## config.mk

```make
export PLATFORM = ihp-sg13g2
export DESIGN_NAME = segment7_decoder
export DESIGN_NICKNAME = d
export VERILOG_FILES = /design/src/rtl/segment7_decoder.sv
export SDC_FILE = /design/constraint.sdc
export NUM_CORES = 1
export LEC_CHECK = 0
export ABC_AREA = 1
export ABC_CLOCK_PERIOD_IN_PS = 2650
export BUFFER_PORTS_ARGS = -buffer_cell sg13g2_buf_2
export CAP_MARGIN = 20
export CORE_MARGIN = 30
export CORE_UTILIZATION = 40
export CTS_CLUSTER_SIZE = 4
export DETAILED_ROUTE_END_ITERATION = 16
export SLEW_MARGIN = 20
export SYNTH_ARGS = -nofsm -noshare
export SYNTH_HDL_FRONTEND = slang
export SYNTH_SLANG_ARGS = --single-unit
```

## constraint.sdc

```tcl
create_clock -name Clk -period 2.65 [get_ports Clk]
set_input_delay 0.1325 -clock Clk [delete_from_list [all_inputs] [get_ports Clk]]
set_output_delay 0.1325 -clock Clk [all_outputs]
set_load 0.1 [all_outputs]
```

## src/rtl/segment7_decoder.sv

```systemverilog
// Recovers a hex digit from an active-low 7-segment pattern after STABLE_CYCLES of stability; result valid STABLE_CYCLES+1 clocks
// after a new pattern appears and is held (frozen) until Out_Ready. Optional SEG_DECODE_ERRCNT_EN adds a saturating error counter.
module segment7_decoder #(
    parameter int STABLE_CYCLES = 16,
    parameter int CNT_W         = 5
) (
    input  logic       Clk,
    input  logic       Rst,
    input  logic [6:0] Seg_In,
    input  logic       Out_Ready,
    output logic [3:0] Hex_Out,
    output logic       Hex_Valid,
    output logic       Hex_Error
`ifdef SEG_DECODE_ERRCNT_EN
    ,
    output logic [7:0] Err_Count
`endif
);

    localparam logic [1:0] S_IDLE     = 2'd0;
    localparam logic [1:0] S_SETTLE   = 2'd1;
    localparam logic [1:0] S_HOLD     = 2'd2;
    localparam logic [1:0] S_WAIT_CHG = 2'd3;

    localparam logic [6:0]       BLANK   = 7'h7F;
    localparam logic [CNT_W-1:0] CNT_TGT = CNT_W'(STABLE_CYCLES - 1);
    localparam logic [CNT_W-1:0] CNT_MAX = '1;

    logic [1:0]       state;
    logic [6:0]       seg_q;
    logic [6:0]       acc_q;
    logic [CNT_W-1:0] cnt;
    logic [3:0]       dec_hex;
    logic             dec_err;
    logic             stable;
    logic             settled;
    logic             is_blank;
    logic             accept;
    logic             new_pattern;

    always_comb begin
        dec_hex = 4'h0;
        dec_err = 1'b0;
        case (Seg_In)
            7'h40: dec_hex = 4'h0;
            7'h79: dec_hex = 4'h1;
            7'h24: dec_hex = 4'h2;
            7'h30: dec_hex = 4'h3;
            7'h19: dec_hex = 4'h4;
            7'h12: dec_hex = 4'h5;
            7'h02: dec_hex = 4'h6;
            7'h78: dec_hex = 4'h7;
            7'h00: dec_hex = 4'h8;
            7'h10: dec_hex = 4'h9;
            7'h08: dec_hex = 4'hA;
            7'h03: dec_hex = 4'hB;
            7'h46: dec_hex = 4'hC;
            7'h21: dec_hex = 4'hD;
            7'h06: dec_hex = 4'hE;
            7'h0E: dec_hex = 4'hF;
            default: dec_err = 1'b1;
        endcase
    end

    assign is_blank    = (Seg_In == BLANK);
    assign stable      = (Seg_In == seg_q);
    assign settled     = stable && (cnt == CNT_TGT);
    assign accept      = (state == S_HOLD) && Out_Ready;
    assign new_pattern = (state == S_WAIT_CHG) && (Seg_In != acc_q) && !is_blank;

    // The sample register and counter run in every state; leaving WAIT_CHG
    // for a fresh pattern forces a clean count even if it matched seg_q.
    always_ff @(posedge Clk or negedge Rst) begin
        if (!Rst) begin
            seg_q <= BLANK;
            cnt   <= '0;
        end else begin
            seg_q <= Seg_In;
            if (new_pattern || !stable)
                cnt <= '0;
            else if (cnt != CNT_MAX)
                cnt <= cnt + 1'b1;
        end
    end

    always_ff @(posedge Clk or negedge Rst) begin
        if (!Rst) begin
            state     <= S_IDLE;
            acc_q     <= BLANK;
            Hex_Out   <= 4'h0;
            Hex_Valid <= 1'b0;
            Hex_Error <= 1'b0;
        end else begin
            case (state)
                S_IDLE: begin
                    if (!is_blank)
                        state <= S_SETTLE;
                end
                S_SETTLE: begin
                    if (settled) begin
                        if (is_blank) begin
                            state <= S_IDLE;
                        end else begin
                            Hex_Out   <= dec_err ? 4'h0 : dec_hex;
                            Hex_Error <= dec_err;
                            acc_q     <= Seg_In;
                            Hex_Valid <= 1'b1;
                            state     <= S_HOLD;
                        end
                    end
                end
                S_HOLD: begin
                    if (Out_Ready) begin
                        Hex_Valid <= 1'b0;
                        state     <= S_WAIT_CHG;
                    end
                end
                default: begin
                    if (Seg_In != acc_q)
                        state <= is_blank ? S_IDLE : S_SETTLE;
                end
            endcase
        end
    end

`ifdef SEG_DECODE_ERRCNT_EN
    always_ff @(posedge Clk or negedge Rst) begin
        if (!Rst)
            Err_Count <= 8'h00;
        else if (accept && Hex_Error && (Err_Count != 8'hFF))
            Err_Count <= Err_Count + 8'h01;
    end
`endif

endmodule

```

After elaboration in Yosys (flattened, before gate mapping)
Cells that the tools add are included.
- add/subtract/negate cells: 1
- equality and inequality tests: 27
- mux-type cells: 16
- bitwise logic cells: 1
- reductions and logical operators: 15
- operators by type and width (cell ; number):
    case mux 4 bit (15 select lines) ; 1
    equality test 7 bit, second input constant ; 5
    equality test 7 x 5 -> 1 bit, second input constant ; 3
    equality test 7 x 6 -> 1 bit, second input constant ; 3
    OR reduction 16 bit ; 1
    equality test 7 x 2 -> 1 bit, second input constant ; 2
    equality test 7 x 4 -> 1 bit, second input constant ; 2
    two-way mux 2 bit ; 5
    two-way mux 5 bit ; 2
    inequality test 2 bit, second input constant ; 4
    AND reduction 4 bit ; 2
    equality test 7 x 3 -> 1 bit, second input constant ; 1
    equality test 7 bit ; 1
    zero test 7 bit ; 1
    inequality test 7 bit ; 1
    case mux 2 bit (3 select lines) ; 1
    adder 5 x 1 -> 5 bit, second input constant ; 1
    equality test 5 x 4 -> 1 bit, second input constant ; 1
    two-way mux 1 bit ; 5
    inequality test 5 bit, second input constant ; 1
    equality test 2 bit, second input constant ; 2
    two-way mux 4 bit ; 1
    nonzero test 2 bit ; 2
    nonzero test 4 bit ; 1
    other kinds (8) ; 11
- register bits: 27
- input port bits: 10
- word-level logic and storage cells: 67

Longest topological paths before layout
Gate-level depths: netlist (run 1).
- depth in word-level cells: 5
- depth in mapped cells: 11
- gate-level depth less buffers: 10

Worst setup path before layout (run 1)
Ideal clock, no wire load.
- kind: input-to-reg
- from: input Seg_In[5]
- to: register Hex_Out[1]
- arrival: 814 ps
- data required time: 2523 ps
- setup slack: 1709 ps
- stages: 11
- path buffers: 3
- cell sequence: buf_8 -> nand2_2 -> nor2_2 -> nand3_1 -> nand2_1 -> inv_1 -> nand3_1 -> buf_4 -> buf_8 -> nand2_1 -> o21ai_1
- cells in the longest elaborated chain, start to end: 3
- elaborated cells between the ends (all ways): 24
- ends and longest elaborated chain (item ; RTL line ; source):
    start: declaration ; 9 ; input logic [6:0] Seg_In,
    equality test 7 x 4 -> 1 bit, or another cell as far along ; 44 ; case (Seg_In)
    case mux 4 bit (15 select lines), or another cell as far along ; 44 ;
    two-way mux 4 bit or AND reduction 3 bit (tied branches) ; -- ;
    end signal: assignment ; 104 ; Hex_Out <= dec_err ? 4'h0 : dec_hex;
    end: declaration ; 11 ; output logic [3:0] Hex_Out,
Parallel ways exist; a longest one is shown, timed or not.
A chain may end at the register's enable or synchronous reset.

Worst setup path in the final report (run 1)
- from: input Seg_In[4]
- to: register acc_q[0]
- cells in the longest elaborated chain, start to end: 3
- elaborated cells between the ends (all ways): 5
- ends and longest elaborated chain (item ; RTL line ; source):
    equality test 7 bit (on tied branches) ; 66, 65 ;
    logical AND 1 bit or NOT 1 bit (tied branches) ; -- ;
    AND reduction 3 bit (no source line) (*) ; -- ;
    end signal: assignment ; 106 ; acc_q <= Seg_In;
    end: declaration ; 31 ; logic [6:0] acc_q;
Mark *: on every way between the ends. The rest lies on a longest branch, timed or not.

==> results of run 1 <==
[sequential cells by signal, indices dropped and copies added (netlist names)]
register and count:
Hex_Error 1, Hex_Out 4, Hex_Valid 1, acc_q 7, cnt 5, seg_q 7, state 2
[metrics by stage]
stage               std cells  power [W]
floorplan                 208  0.0006792
global placement          223  0.0007072
detailed placement        223  0.0007052
CTS                       229  0.0008527
global route              229  0.0008789
finish                    229  0.0008483
[power breakdown]
group	total, W	internal (W)	switching [W]
sequential	0.000585	0.000572	0.0000136
clock	0.000150	0.0000708	0.0000792
combinational	0.000113	0.0000462	0.0000664
[routing by layer]
layer	GRT usage, %	up-vias	part of all wire [%]
Metal1	-	716	-
Metal2	7.007	548	52
Metal3	5.241	21	46
Metal4	0	2	2.1
Metal5	0	-	0.086
[cell type report]
class	instances	area, um2	area share [%]
inverter	22	121.6	3.979
clock buffer	5	72.58	2.375
clock inverter	1	5.443	0.1781
timing repair buffer	22	186.9	6.116
sequential	27	1323	43.29
multi-input combinational	152	1346	44.06
[worst max-delay path by stage]
stage	to	startpoint
2_1_floorplan	Hex_Out[1]	Seg_In[5]
3_3_place_gp	acc_q[3]	Seg_In[4]
3_5_place_dp	acc_q[4]	Seg_In[4]
4_1_cts	acc_q[4]	Seg_In[4]
5_1_grt	acc_q[4]	Seg_In[4]
6_report	acc_q[0]	Seg_In[4]
[cells in the final DEF, fill, tap and decap left out, types with 4 or more instances in the layout]
cell type	count
nand2_1	50
nor2_1	30
dfrbpq_1	27
inv_1	22
o21ai_1	16
buf_2	15
nand3_1	12
xor2_1	10
xnor2_1	7
nor3_1	7
buf_1	7
nor2b_1	6
buf_4	5
nand2b_1	4
[kinds of logic (layout without fill, tap and decap cells)]
kind of cell | Yosys count | count (layout) | share of synthesized area [%]
AO/OA/AOI/OAI | 18 | 18 | 5.542
buffers and inverters | 29 | 50 | 9.421
XOR/XNOR | 17 | 17 | 8.374
AND/OR/NAND/NOR | 117 | 117 | 31.77
flip-flops | 27 | 27 | 44.89
==> results by group, run 1 <==
Die
  • Die Ht: 145.8 um
  • Io pins: 16
  • Rows: 22
  • Die W: 145.8 um
  • Die outline area: 21,270 um2
  • Well Taps: 0
  • Initial cell density of the core: 41.47%
  • Core area: 7105 um2

Job
  • Max-cap violations: 0

Pwr
  • Worst VDD drop: 0.005387 V
  • Power Dens Cells: 277.6 nW/um2
  • Static Leakage: 259.6 nW

Placement
  • Dpl hpwl: 3814 um
  • Pre-CTS setup slack: 1.199 ns
  • Area after DPL: 2977 um2
  • I/O Buffers: 15
  • Gpl congestion: 0.4917

Logic synthesis
  • Post-synth top area share: 44.89%
  • Most numerous cell in the Yosys netlist: nand2_1
  • Sequential area share after synthesis: 44.89%
  • Yosys top cell by area: dfrbpq_1
  • Synth Cell Area: 2947 um2
  • Yosys warns: 1
  • Syn Inst Count: 208
  • FF+latch count, synth: 27
  • Most common flop cell mapped by yosys: dfrbpq_1
  • Distinct cells, synth: 21
  • Top cells by count, synth: nand2_1, nor2_1, dfrbpq_1, inv_1, o21ai_1
  • Synth top area cells: dfrbpq_1, nand2_1, nor2_1
  • Syn_nets: 218
  • Post-Syn Area per Cell: 14.17 um2

Worst setup path
  • Most common cell on crit path: buf_1
  • R2r worst-path depth: 8
  • Reg-to-reg startpoint: cnt[1]
  • Worst-path cell chain: buf_2 -> buf_1 -> nand2_2 -> nor2_2 -> nand3_1 -> nand2_1 -> inv_1 -> nand3_1 -> buf_1 -> buf_1 -> nand2_1 -> o21ai_1
  • Crit Path Category: input port to flip-flop
  • WP data required: 2.71 ns
  • Max incr delay on CP: 0.19 ns
  • Crit. End Element: flip-flop
  • CP max-delay cell: buf_1
  • Crit path depth: 12
  • Worst reg2reg setup slack: 1.41 ns
  • Arr. time, crit path: 1.34 ns
  • Startpoint types: input port
  • Reg-to-reg endpoint: acc_q[4]
  • Top delay family on crit path: buffers and inverters
  • Max Fanout on Critical Path: 8
  • Worst path buffer plus inverter count: 5

GRT
  • First-pass GRT wire length: 7488 um
  • Total GRT Usage: 3.017%
  • Initial antenna violation count: 0
  • Grt ovf: 0
  • Vias in the first global route: 1,307
  • Largest net degree at the start of global routing: 9

Min path
  • Hold Crit Class: input port to flip-flop
  • Min-Delay Path Depth: 2
  • Worst Hold End: seg_q[4]
  • Hold Startpoint: Seg_In[4]

Timing
  • Final Cycle Share: 48.10%
  • RSZ-0062 raised after global routing: false
  • Setup TNS: 0 ns
  • Max-fanout violation count: 0
  • Final Hold Viols: 0
  • Clock period minus worst slack: 1.275 ns
  • Hold WS: 0.04930 ns
  • Final worst-path setup slack: 1.375 ns
  • Max-Slew Margin vs Limit: 89.80%
  • Fin. max-slew vios: 0
  • Clock Skew: 0.0009045 ns
  • Achievable Freq: 784.5 MHz
  • Worst Tran Pin Value: 0.2558 ns
  • Final Setup Violations: 0

Clock tree
  • Clk buf depth: 2
  • Root Buffer Master: buf_4
  • Post-CTS setup buffers: 0
  • # hold bufs at CTS: 0
  • TritonCTS clock tree: done
  • Post-cts repair resize count: 0
  • CTS buffer count: 5
  • Clock Latency Late Sink: 0.19 ns
  • H-tree Lvls: 2
  • Clock sinks: 27
  • Reg clk slew, reported paths: 0.05 ns

Layout
  • # fillers: 461
  • Layout cell share with drive strength beyond 1: 11.35%
  • Nets: 240
  • N_diodes: 0
  • Area grow syn2layout: 3.695%
  • Final Util: 43.00%
  • Final cell area excluding filler cells: 3055 um2

Routing
  • Residual DRC: 0
  • Post-DR wirelength/cell: 20.23 um
  • DR iter-0 viols: 43
  • Drt first pass iters: 4
  • Total number of vias: 1,287
  • WL final: 4633 um
  • Final ANT Viol Nets: 0
  • WL Metal3: 2138 um
  • Metal4 layer wire length in the routed design: 99 um
  • Metal2 Wirelength: 2391 um
  • Vias per Instance: 5.620

Status
  • Outcome: finished, final reports clean
(Power assumes the default switching activity.)
==> run 2, diff against run 1 <==
- ABC_CLOCK_PERIOD_IN_PS: 2650 -> 1300
- clock period: 2.65 -> 1.3 ns (I/O delays scaled with it)
==> results by group, run 2 (synthesized netlist as in run 1, its figures left out) <==
Die
  • Initial cell density of the core: 41.47% (unchanged)
  • Io pins: 16 (unchanged)
  • Well Taps: 0 (unchanged)
  • Die W: 145.8 um (unchanged)
  • Die outline area: 21,270 um2 (unchanged)
  • Core area: 7105 um2 (unchanged)
  • Rows: 22 (unchanged)
  • Die Ht: 145.8 um (unchanged)

Placement
  • Dpl hpwl: 3716 um (-2.6%)
  • I/O Buffers: 15 (unchanged)
  • Pre-CTS setup slack: 0.09494 ns (-1.104 ns)
  • Gpl congestion: 0.4913 (about the same)

Timing
  • RSZ-0062 raised after global routing: false
  • Final Setup Violations: 0 (unchanged)
  • Fin. max-slew vios: 0 (unchanged)
  • Clock Skew: 0.001787 ns (+0.0008827 ns)
  • Setup TNS: 0 ns (unchanged)
  • Max-fanout violation count: 0 (unchanged)
  • Max-Slew Margin vs Limit: 90.00% (+0.20 points)
  • Final Hold Viols: 0 (unchanged)
  • Final worst-path setup slack: 0.2003 ns (-1.175 ns)
  • Final Cycle Share: 84.59%
  • Worst Tran Pin Value: 0.2508 ns (-0.004987 ns)
  • Achievable Freq: 909.3 MHz
  • Clock period minus worst slack: 1.100 ns

Pwr
  • Power Dens Cells: 558.2 nW/um2 (+100%)
  • Worst VDD drop: 0.006328 V (+17%)
  • Static Leakage: 259.3 nW (-0.13%)

Worst setup path
  • Top delay family on crit path: simple AND/OR/NAND/NOR gates
  • WP data required: 1.38 ns (-1.33 ns)
  • Worst path buffer plus inverter count: 3 (-2)
  • Reg-to-reg endpoint: Hex_Error
  • Worst-path cell chain: xor2_1 -> inv_1 -> nor2_1 -> nand2_1 -> nor2_2 -> nand3_1 -> buf_4 -> buf_2 -> nor2b_2 -> nand2_1 -> nand2_1
  • Startpoint types: flip-flop
  • R2r worst-path depth: 11 (+3)
  • Crit path depth: 11 (-1)
  • Crit. End Element: flip-flop
  • CP max-delay cell: dfrbpq_1
  • Crit Path Category: flip-flop to flip-flop
  • Max incr delay on CP: 0.18 ns (about the same)
  • Worst Setup EP: Hex_Error
  • Critical path startpoint: seg_q[0]
  • Worst reg2reg setup slack: 0.20 ns (-1.21 ns)
  • Reg-to-reg startpoint: seg_q[0]
  • Max Fanout on Critical Path: 8 (unchanged)
  • Arr. time, crit path: 1.18 ns (-0.16 ns)
  • Most common cell on crit path: nand2_1

Layout
  • N_diodes: 0 (unchanged)
  • Biggest regs: acc_q: 7 flops, seg_q: 7 flops, cnt: 5 flops
  • Area grow syn2layout: 5.234%
  • Layout cell share with drive strength beyond 1: 12.45% (+1.1 points)
  • Commonest non-fill, non-tap cell in the layout: nand2_1
  • Nets: 244 (+1.7%)
  • Commonest cells after routing, fill and taps aside: nand2_1, nor2_1, dfrbpq_1, inv_1
  • # fillers: 457 (-0.87%)

Min path
  • Hold Crit Class: input port to flip-flop

Clock tree
  • H-tree Lvls: 2 (unchanged)
  • Clock sinks: 27 (unchanged)
  • CTS buffer count: 5 (unchanged)
  • Clock Latency Late Sink: 0.19 ns (about the same)
  • Root Buffer Master: buf_4
  • TritonCTS clock tree: done
  • Reg clk slew, reported paths: 0.05 ns (about the same)
  • Clk buf depth: 2 (unchanged)
  • Post-cts repair resize count: 0 (unchanged)

Routing
  • Total number of vias: 1,306 (+1.5%)
  • Final ANT Viol Nets: 0 (unchanged)
  • Residual DRC: 0 (unchanged)
  • WL final: 4645 um (+0.26%)
  • Drt first pass iters: 4 (unchanged)
  • Post-DR wirelength/cell: 19.94 um (-1.5%)
  • Vias per Instance: 5.605 (-0.27%)
  • DR iter-0 viols: 46 (+7.0%)

GRT
  • First-pass GRT wire length: 7560 um (+0.96%)
  • Total GRT Usage: 3.087% (+0.069 points)
  • Vias in the first global route: 1,396 (+6.8%)
  • Initial antenna violation count: 0 (unchanged)
  • Grt ovf: 0 (unchanged)
  • Largest net degree at the start of global routing: 9 (unchanged)

Job
  • Max-cap violations: 0 (unchanged)

Status
  • Outcome: finished, final reports clean
==> run 2: cell count changes in the layout (fill, tap and decap cells not counted), sizes merged <==
| cell | before | now |
|---|---|---|
| buf | 27 | 31 |
==> run 2: area by class of cell <==
class	count	area (um2)	area share [%]
Sequential cell	27	1323	42.66
Inverter	22	121.6	3.920
Clock inverter	1	5.443	0.1755
Clock buffer	5	72.58	2.341
Timing Repair Buffer	26	232.2	7.490
Multi-Input combinational cell	152	1346	43.42
==> run 2: routing by layer <==
| metal | track usage [%] | vias to the layer above | wire (um) |
|---|---|---|---|
| Metal1 | - | 716 | - |
| Metal2 | 6.923 | 576 | 2376 |
| Metal3 | 5.552 | 14 | 2193 |
| Metal4 | 0 | 0 | 75 |
| Metal5 | 0 | - | 0 |
==> run 2: stage by stage <==
stage | cells | power, W | cell area (um2) | util (%) | hold WS, ns
after detailed placement | 224 | 0.001436 | 2994 | 42.13 | 0.2592
after floorplan | 208 | 0.001384 | 2947 | - | 0.1243
after global routing | 233 | 0.001803 | 3101 | 43.64 | 0.05158
after CTS | 230 | 0.001743 | 3072 | 43.23 | 0.05338
final | 233 | 0.001731 | 3101 | 43.64 | 0.05597
after global placement | 224 | 0.001436 | 2994 | 42.13 | 0.2512
==> run 2: where the power goes <==
| part | switching, W | total, W | internal (W) |
|---|---|---|---|
| logic | 0.000133 | 0.000228 | 0.0000947 |
| registers | 0.0000286 | 0.00119 | 0.00117 |
| clock network | 0.000164 | 0.000309 | 0.000144 |
==> run 2: how the worst min path moves through the flow <==
stage / start / end / cells after the start
after floorplan: Seg_In[0] / seg_q[0] / 1
after global placement: Seg_In[0] / seg_q[0] / 2
after detailed placement: Seg_In[0] / seg_q[0] / 2
after CTS: Seg_In[0] / seg_q[0] / 2
after global routing: Seg_In[0] / seg_q[0] / 2
final: Seg_In[0] / seg_q[0] / 2
==> run 2: worst reg2reg max path: cells and delay by family (launching register included) <==
| family | cells | stage delay, ns |
|---|---|---|
| AND/OR/NAND/NOR | 7 | 0.41 |
| flip-flops | 1 | 0.18 |
| XOR/XNOR | 1 | 0.12 |
| buffers and inverters | 3 | 0.27 |
==> run 2: repair_timing <==
item	4_1_cts	5_1_grt
hold endpoints to repair	0	0
setup buffers	0	3
hold buffers	0	0
endpoints found under the setup margin	0	6
==> run 3, diff against run 2 <==
- ABC_CLOCK_PERIOD_IN_PS: 1300 -> 950
- clock period: 1.3 -> 0.95 ns (I/O delays scaled with it)
==> results by group, run 3 (synthesized netlist as in run 1, its figures left out) <==
Worst setup path
  • Max Fanout on Critical Path: 8 (unchanged)
  • Reg-to-reg startpoint: seg_q[0]
  • WP data required: 1.02 ns (-0.36 ns)
  • Crit. End Element: flip-flop
  • Arr. time, crit path: 1.10 ns (-0.08 ns)
  • Worst reg2reg setup slack: -0.08 ns (-0.28 ns)
  • Reg-to-reg endpoint: acc_q[1]
  • R2r worst-path depth: 9 (-2)
  • Critical path startpoint: seg_q[0]
  • Startpoint types: flip-flop
  • Crit Path Category: flip-flop to flip-flop

Timing
  • Final Cycle Share: 108.1% (+24 points)
  • Worst Tran Pin Value: 0.2315 ns (-0.01935 ns)
  • Clock Skew: 0.002643 ns (+0.0008560 ns)
  • Max-Slew Margin vs Limit: 90.77% (+0.77 points)
  • Final Hold Viols: 0 (unchanged)
  • Final worst-path setup slack: -0.07690 ns (-0.2772 ns)
  • RSZ-0062 raised after global routing: true
  • Hold WS: 0.03221 ns (-0.02376 ns)
  • Fin. max-slew vios: 0 (unchanged)
  • Final Setup Violations: 14 (+14)
  • Clock period minus worst slack: 1.027 ns (-0.07283 ns)
  • Max-fanout violation count: 0 (unchanged)
  • Achievable Freq: 973.8 MHz (+7.1%)

Min path
  • Hold Startpoint: Seg_In[2]
  • Worst Hold End: seg_q[2]
  • Hold Crit Class: input port to flip-flop
  • Min-Delay Path Depth: 2 (unchanged)

Layout
  • Area grow syn2layout: 21.55%
  • Final Util: 50.41% (+6.8 points)
  • Nets: 292 (+20%)
  • Commonest cells after routing, fill and taps aside: buf_1, nand2_1, dfrbpq_1, nor2_1, inv_1
  • N_diodes: 0 (unchanged)
  • Commonest non-fill, non-tap cell in the layout: buf_1
  • Biggest regs: acc_q: 7 flops, seg_q: 7 flops, cnt: 5 flops
  • Layout cell share with drive strength beyond 1: 18.15% (+5.7 points)
  • Finished Layout Cells: 281 (+21%)
  • Final cell area excluding filler cells: 3582 um2 (+16%)

Clock tree
  • Root Buffer Master: buf_4
  • Clock Latency Late Sink: 0.20 ns (about the same)
  • TritonCTS clock tree: done
  • Clk buf depth: 2 (unchanged)
  • CTS buffer count: 5 (unchanged)
  • Reg clk slew, reported paths: 0.05 ns (about the same)
  • Clock sinks: 27 (unchanged)
  • H-tree Lvls: 2 (unchanged)

GRT
  • Largest net degree at the start of global routing: 9 (unchanged)
  • First-pass GRT wire length: 8114 um (+7.3%)
  • Initial antenna violation count: 0 (unchanged)
  • Vias in the first global route: 1,463 (+4.8%)
  • Total GRT Usage: 3.294% (+0.21 points)
  • Grt ovf: 0 (unchanged)

Routing
  • WL final: 4969 um (+7.0%)
  • Residual DRC: 0 (unchanged)
  • Vias per Instance: 5.032 (-10%)
  • Total number of vias: 1,414 (+8.3%)
  • Final ANT Viol Nets: 0 (unchanged)
  • Drt first pass iters: 4 (unchanged)
  • Post-DR wirelength/cell: 17.68 um (-11%)
  • DR iter-0 viols: 50 (+8.7%)

Placement
  • Placed cells: 274 (+22%)
  • Gpl congestion: 0.4919 (+0.12%)
  • I/O Buffers: 15 (unchanged)
  • Dpl hpwl: 4056 um (+9.2%)
  • Area after DPL: 3417 um2 (+14%)

Die
  • Die W: 145.8 um (unchanged)
  • Die outline area: 21,270 um2 (unchanged)
  • Io pins: 16 (unchanged)
  • Core area: 7105 um2 (unchanged)
  • Die Ht: 145.8 um (unchanged)
  • Rows: 22 (unchanged)
  • Well Taps: 0 (unchanged)
  • Initial cell density of the core: 41.47% (unchanged)

Pwr
  • Worst VDD drop: 0.008055 V (+27%)
  • Power Dens Cells: 694.0 nW/um2 (+24%)
  • PnR Total Power: 0.002486 W (+44%)
  • Static Leakage: 232.3 nW (-10%)

Job
  • Max-cap violations: 0 (unchanged)

Status
  • Failing checks: negative setup slack
  • Outcome: finished, violations left
[run 3: cell count changes in the layout (fill, tap and decap cells not counted), sizes merged]
cell	previous run	this run
buf	31	78
dlygate4sd3	0	1
[run 3: where the power goes]
group / total, W / switching (W) / internal, W
Sequential: 0.00161 / 0.0000143 / 0.00159
Clock: 0.000432 / 0.000234 / 0.000198
Combinational: 0.000446 / 0.000247 / 0.000199
Total: 0.00249 / 0.000495 / 0.00199
[run 3: layout make-up]
type / count / area (um2)
fillers: 448 / 3524
clock inverters: 1 / 5.443
repair buffers: 74 / 660.4
multi-input cells: 152 / 1397
flip-flops and latches: 27 / 1325
clock buffers: 5 / 72.58
inverters: 22 / 121.6
[run 3: how the worst max path moves through the flow]
stage	end	slack (ns)	cells after the start
2_1_floorplan	Hex_Out[1]	0.02	10
3_3_place_gp	Hex_Error	-0.04	10
3_5_place_dp	acc_q[1]	-0.09	9
4_1_cts	Hex_Out[2]	-0.09	9
5_1_grt	Hex_Out[1]	-0.15	9
6_report	acc_q[1]	-0.08	9
[run 3: metal layers]
layer	up-vias	wire length (um)	track usage (%)
Metal1	818	-	-
Metal2	583	2667	7.741
Metal3	13	2234	5.650
Metal4	0	67	0
Metal5	-	0	0
[run 3: repair_timing]
item / 4_1_cts / 5_1_grt
setup endpoints to repair: 19 / 20
pin swaps: 3 / 3
setup buffers: 1 / 1
hold endpoints to repair: 1 / 0
gates resized for setup: 11 / 6
hold buffers: 1 / 0
[run 3: worst max-delay path: stages, from the launching register on]
cell and delay, ns:
dfrbpq_1 0.18, xor2_1 0.12, inv_1 0.06, nor2_2 0.05
nand2_2 0.06, nor2_2 0.07, nand3_1 0.08, buf_4 0.12
buf_4 0.10, o21ai_1 0.07
[run 3: metrics by stage]
step	TNS [ns]	setup slack [ns]
global route	-2.144	-0.1458
floorplan	0	0.01910
finish	-0.8647	-0.07690
global placement	-0.4203	-0.03782
detailed placement	-0.8126	-0.08741
CTS	-0.9944	-0.08681
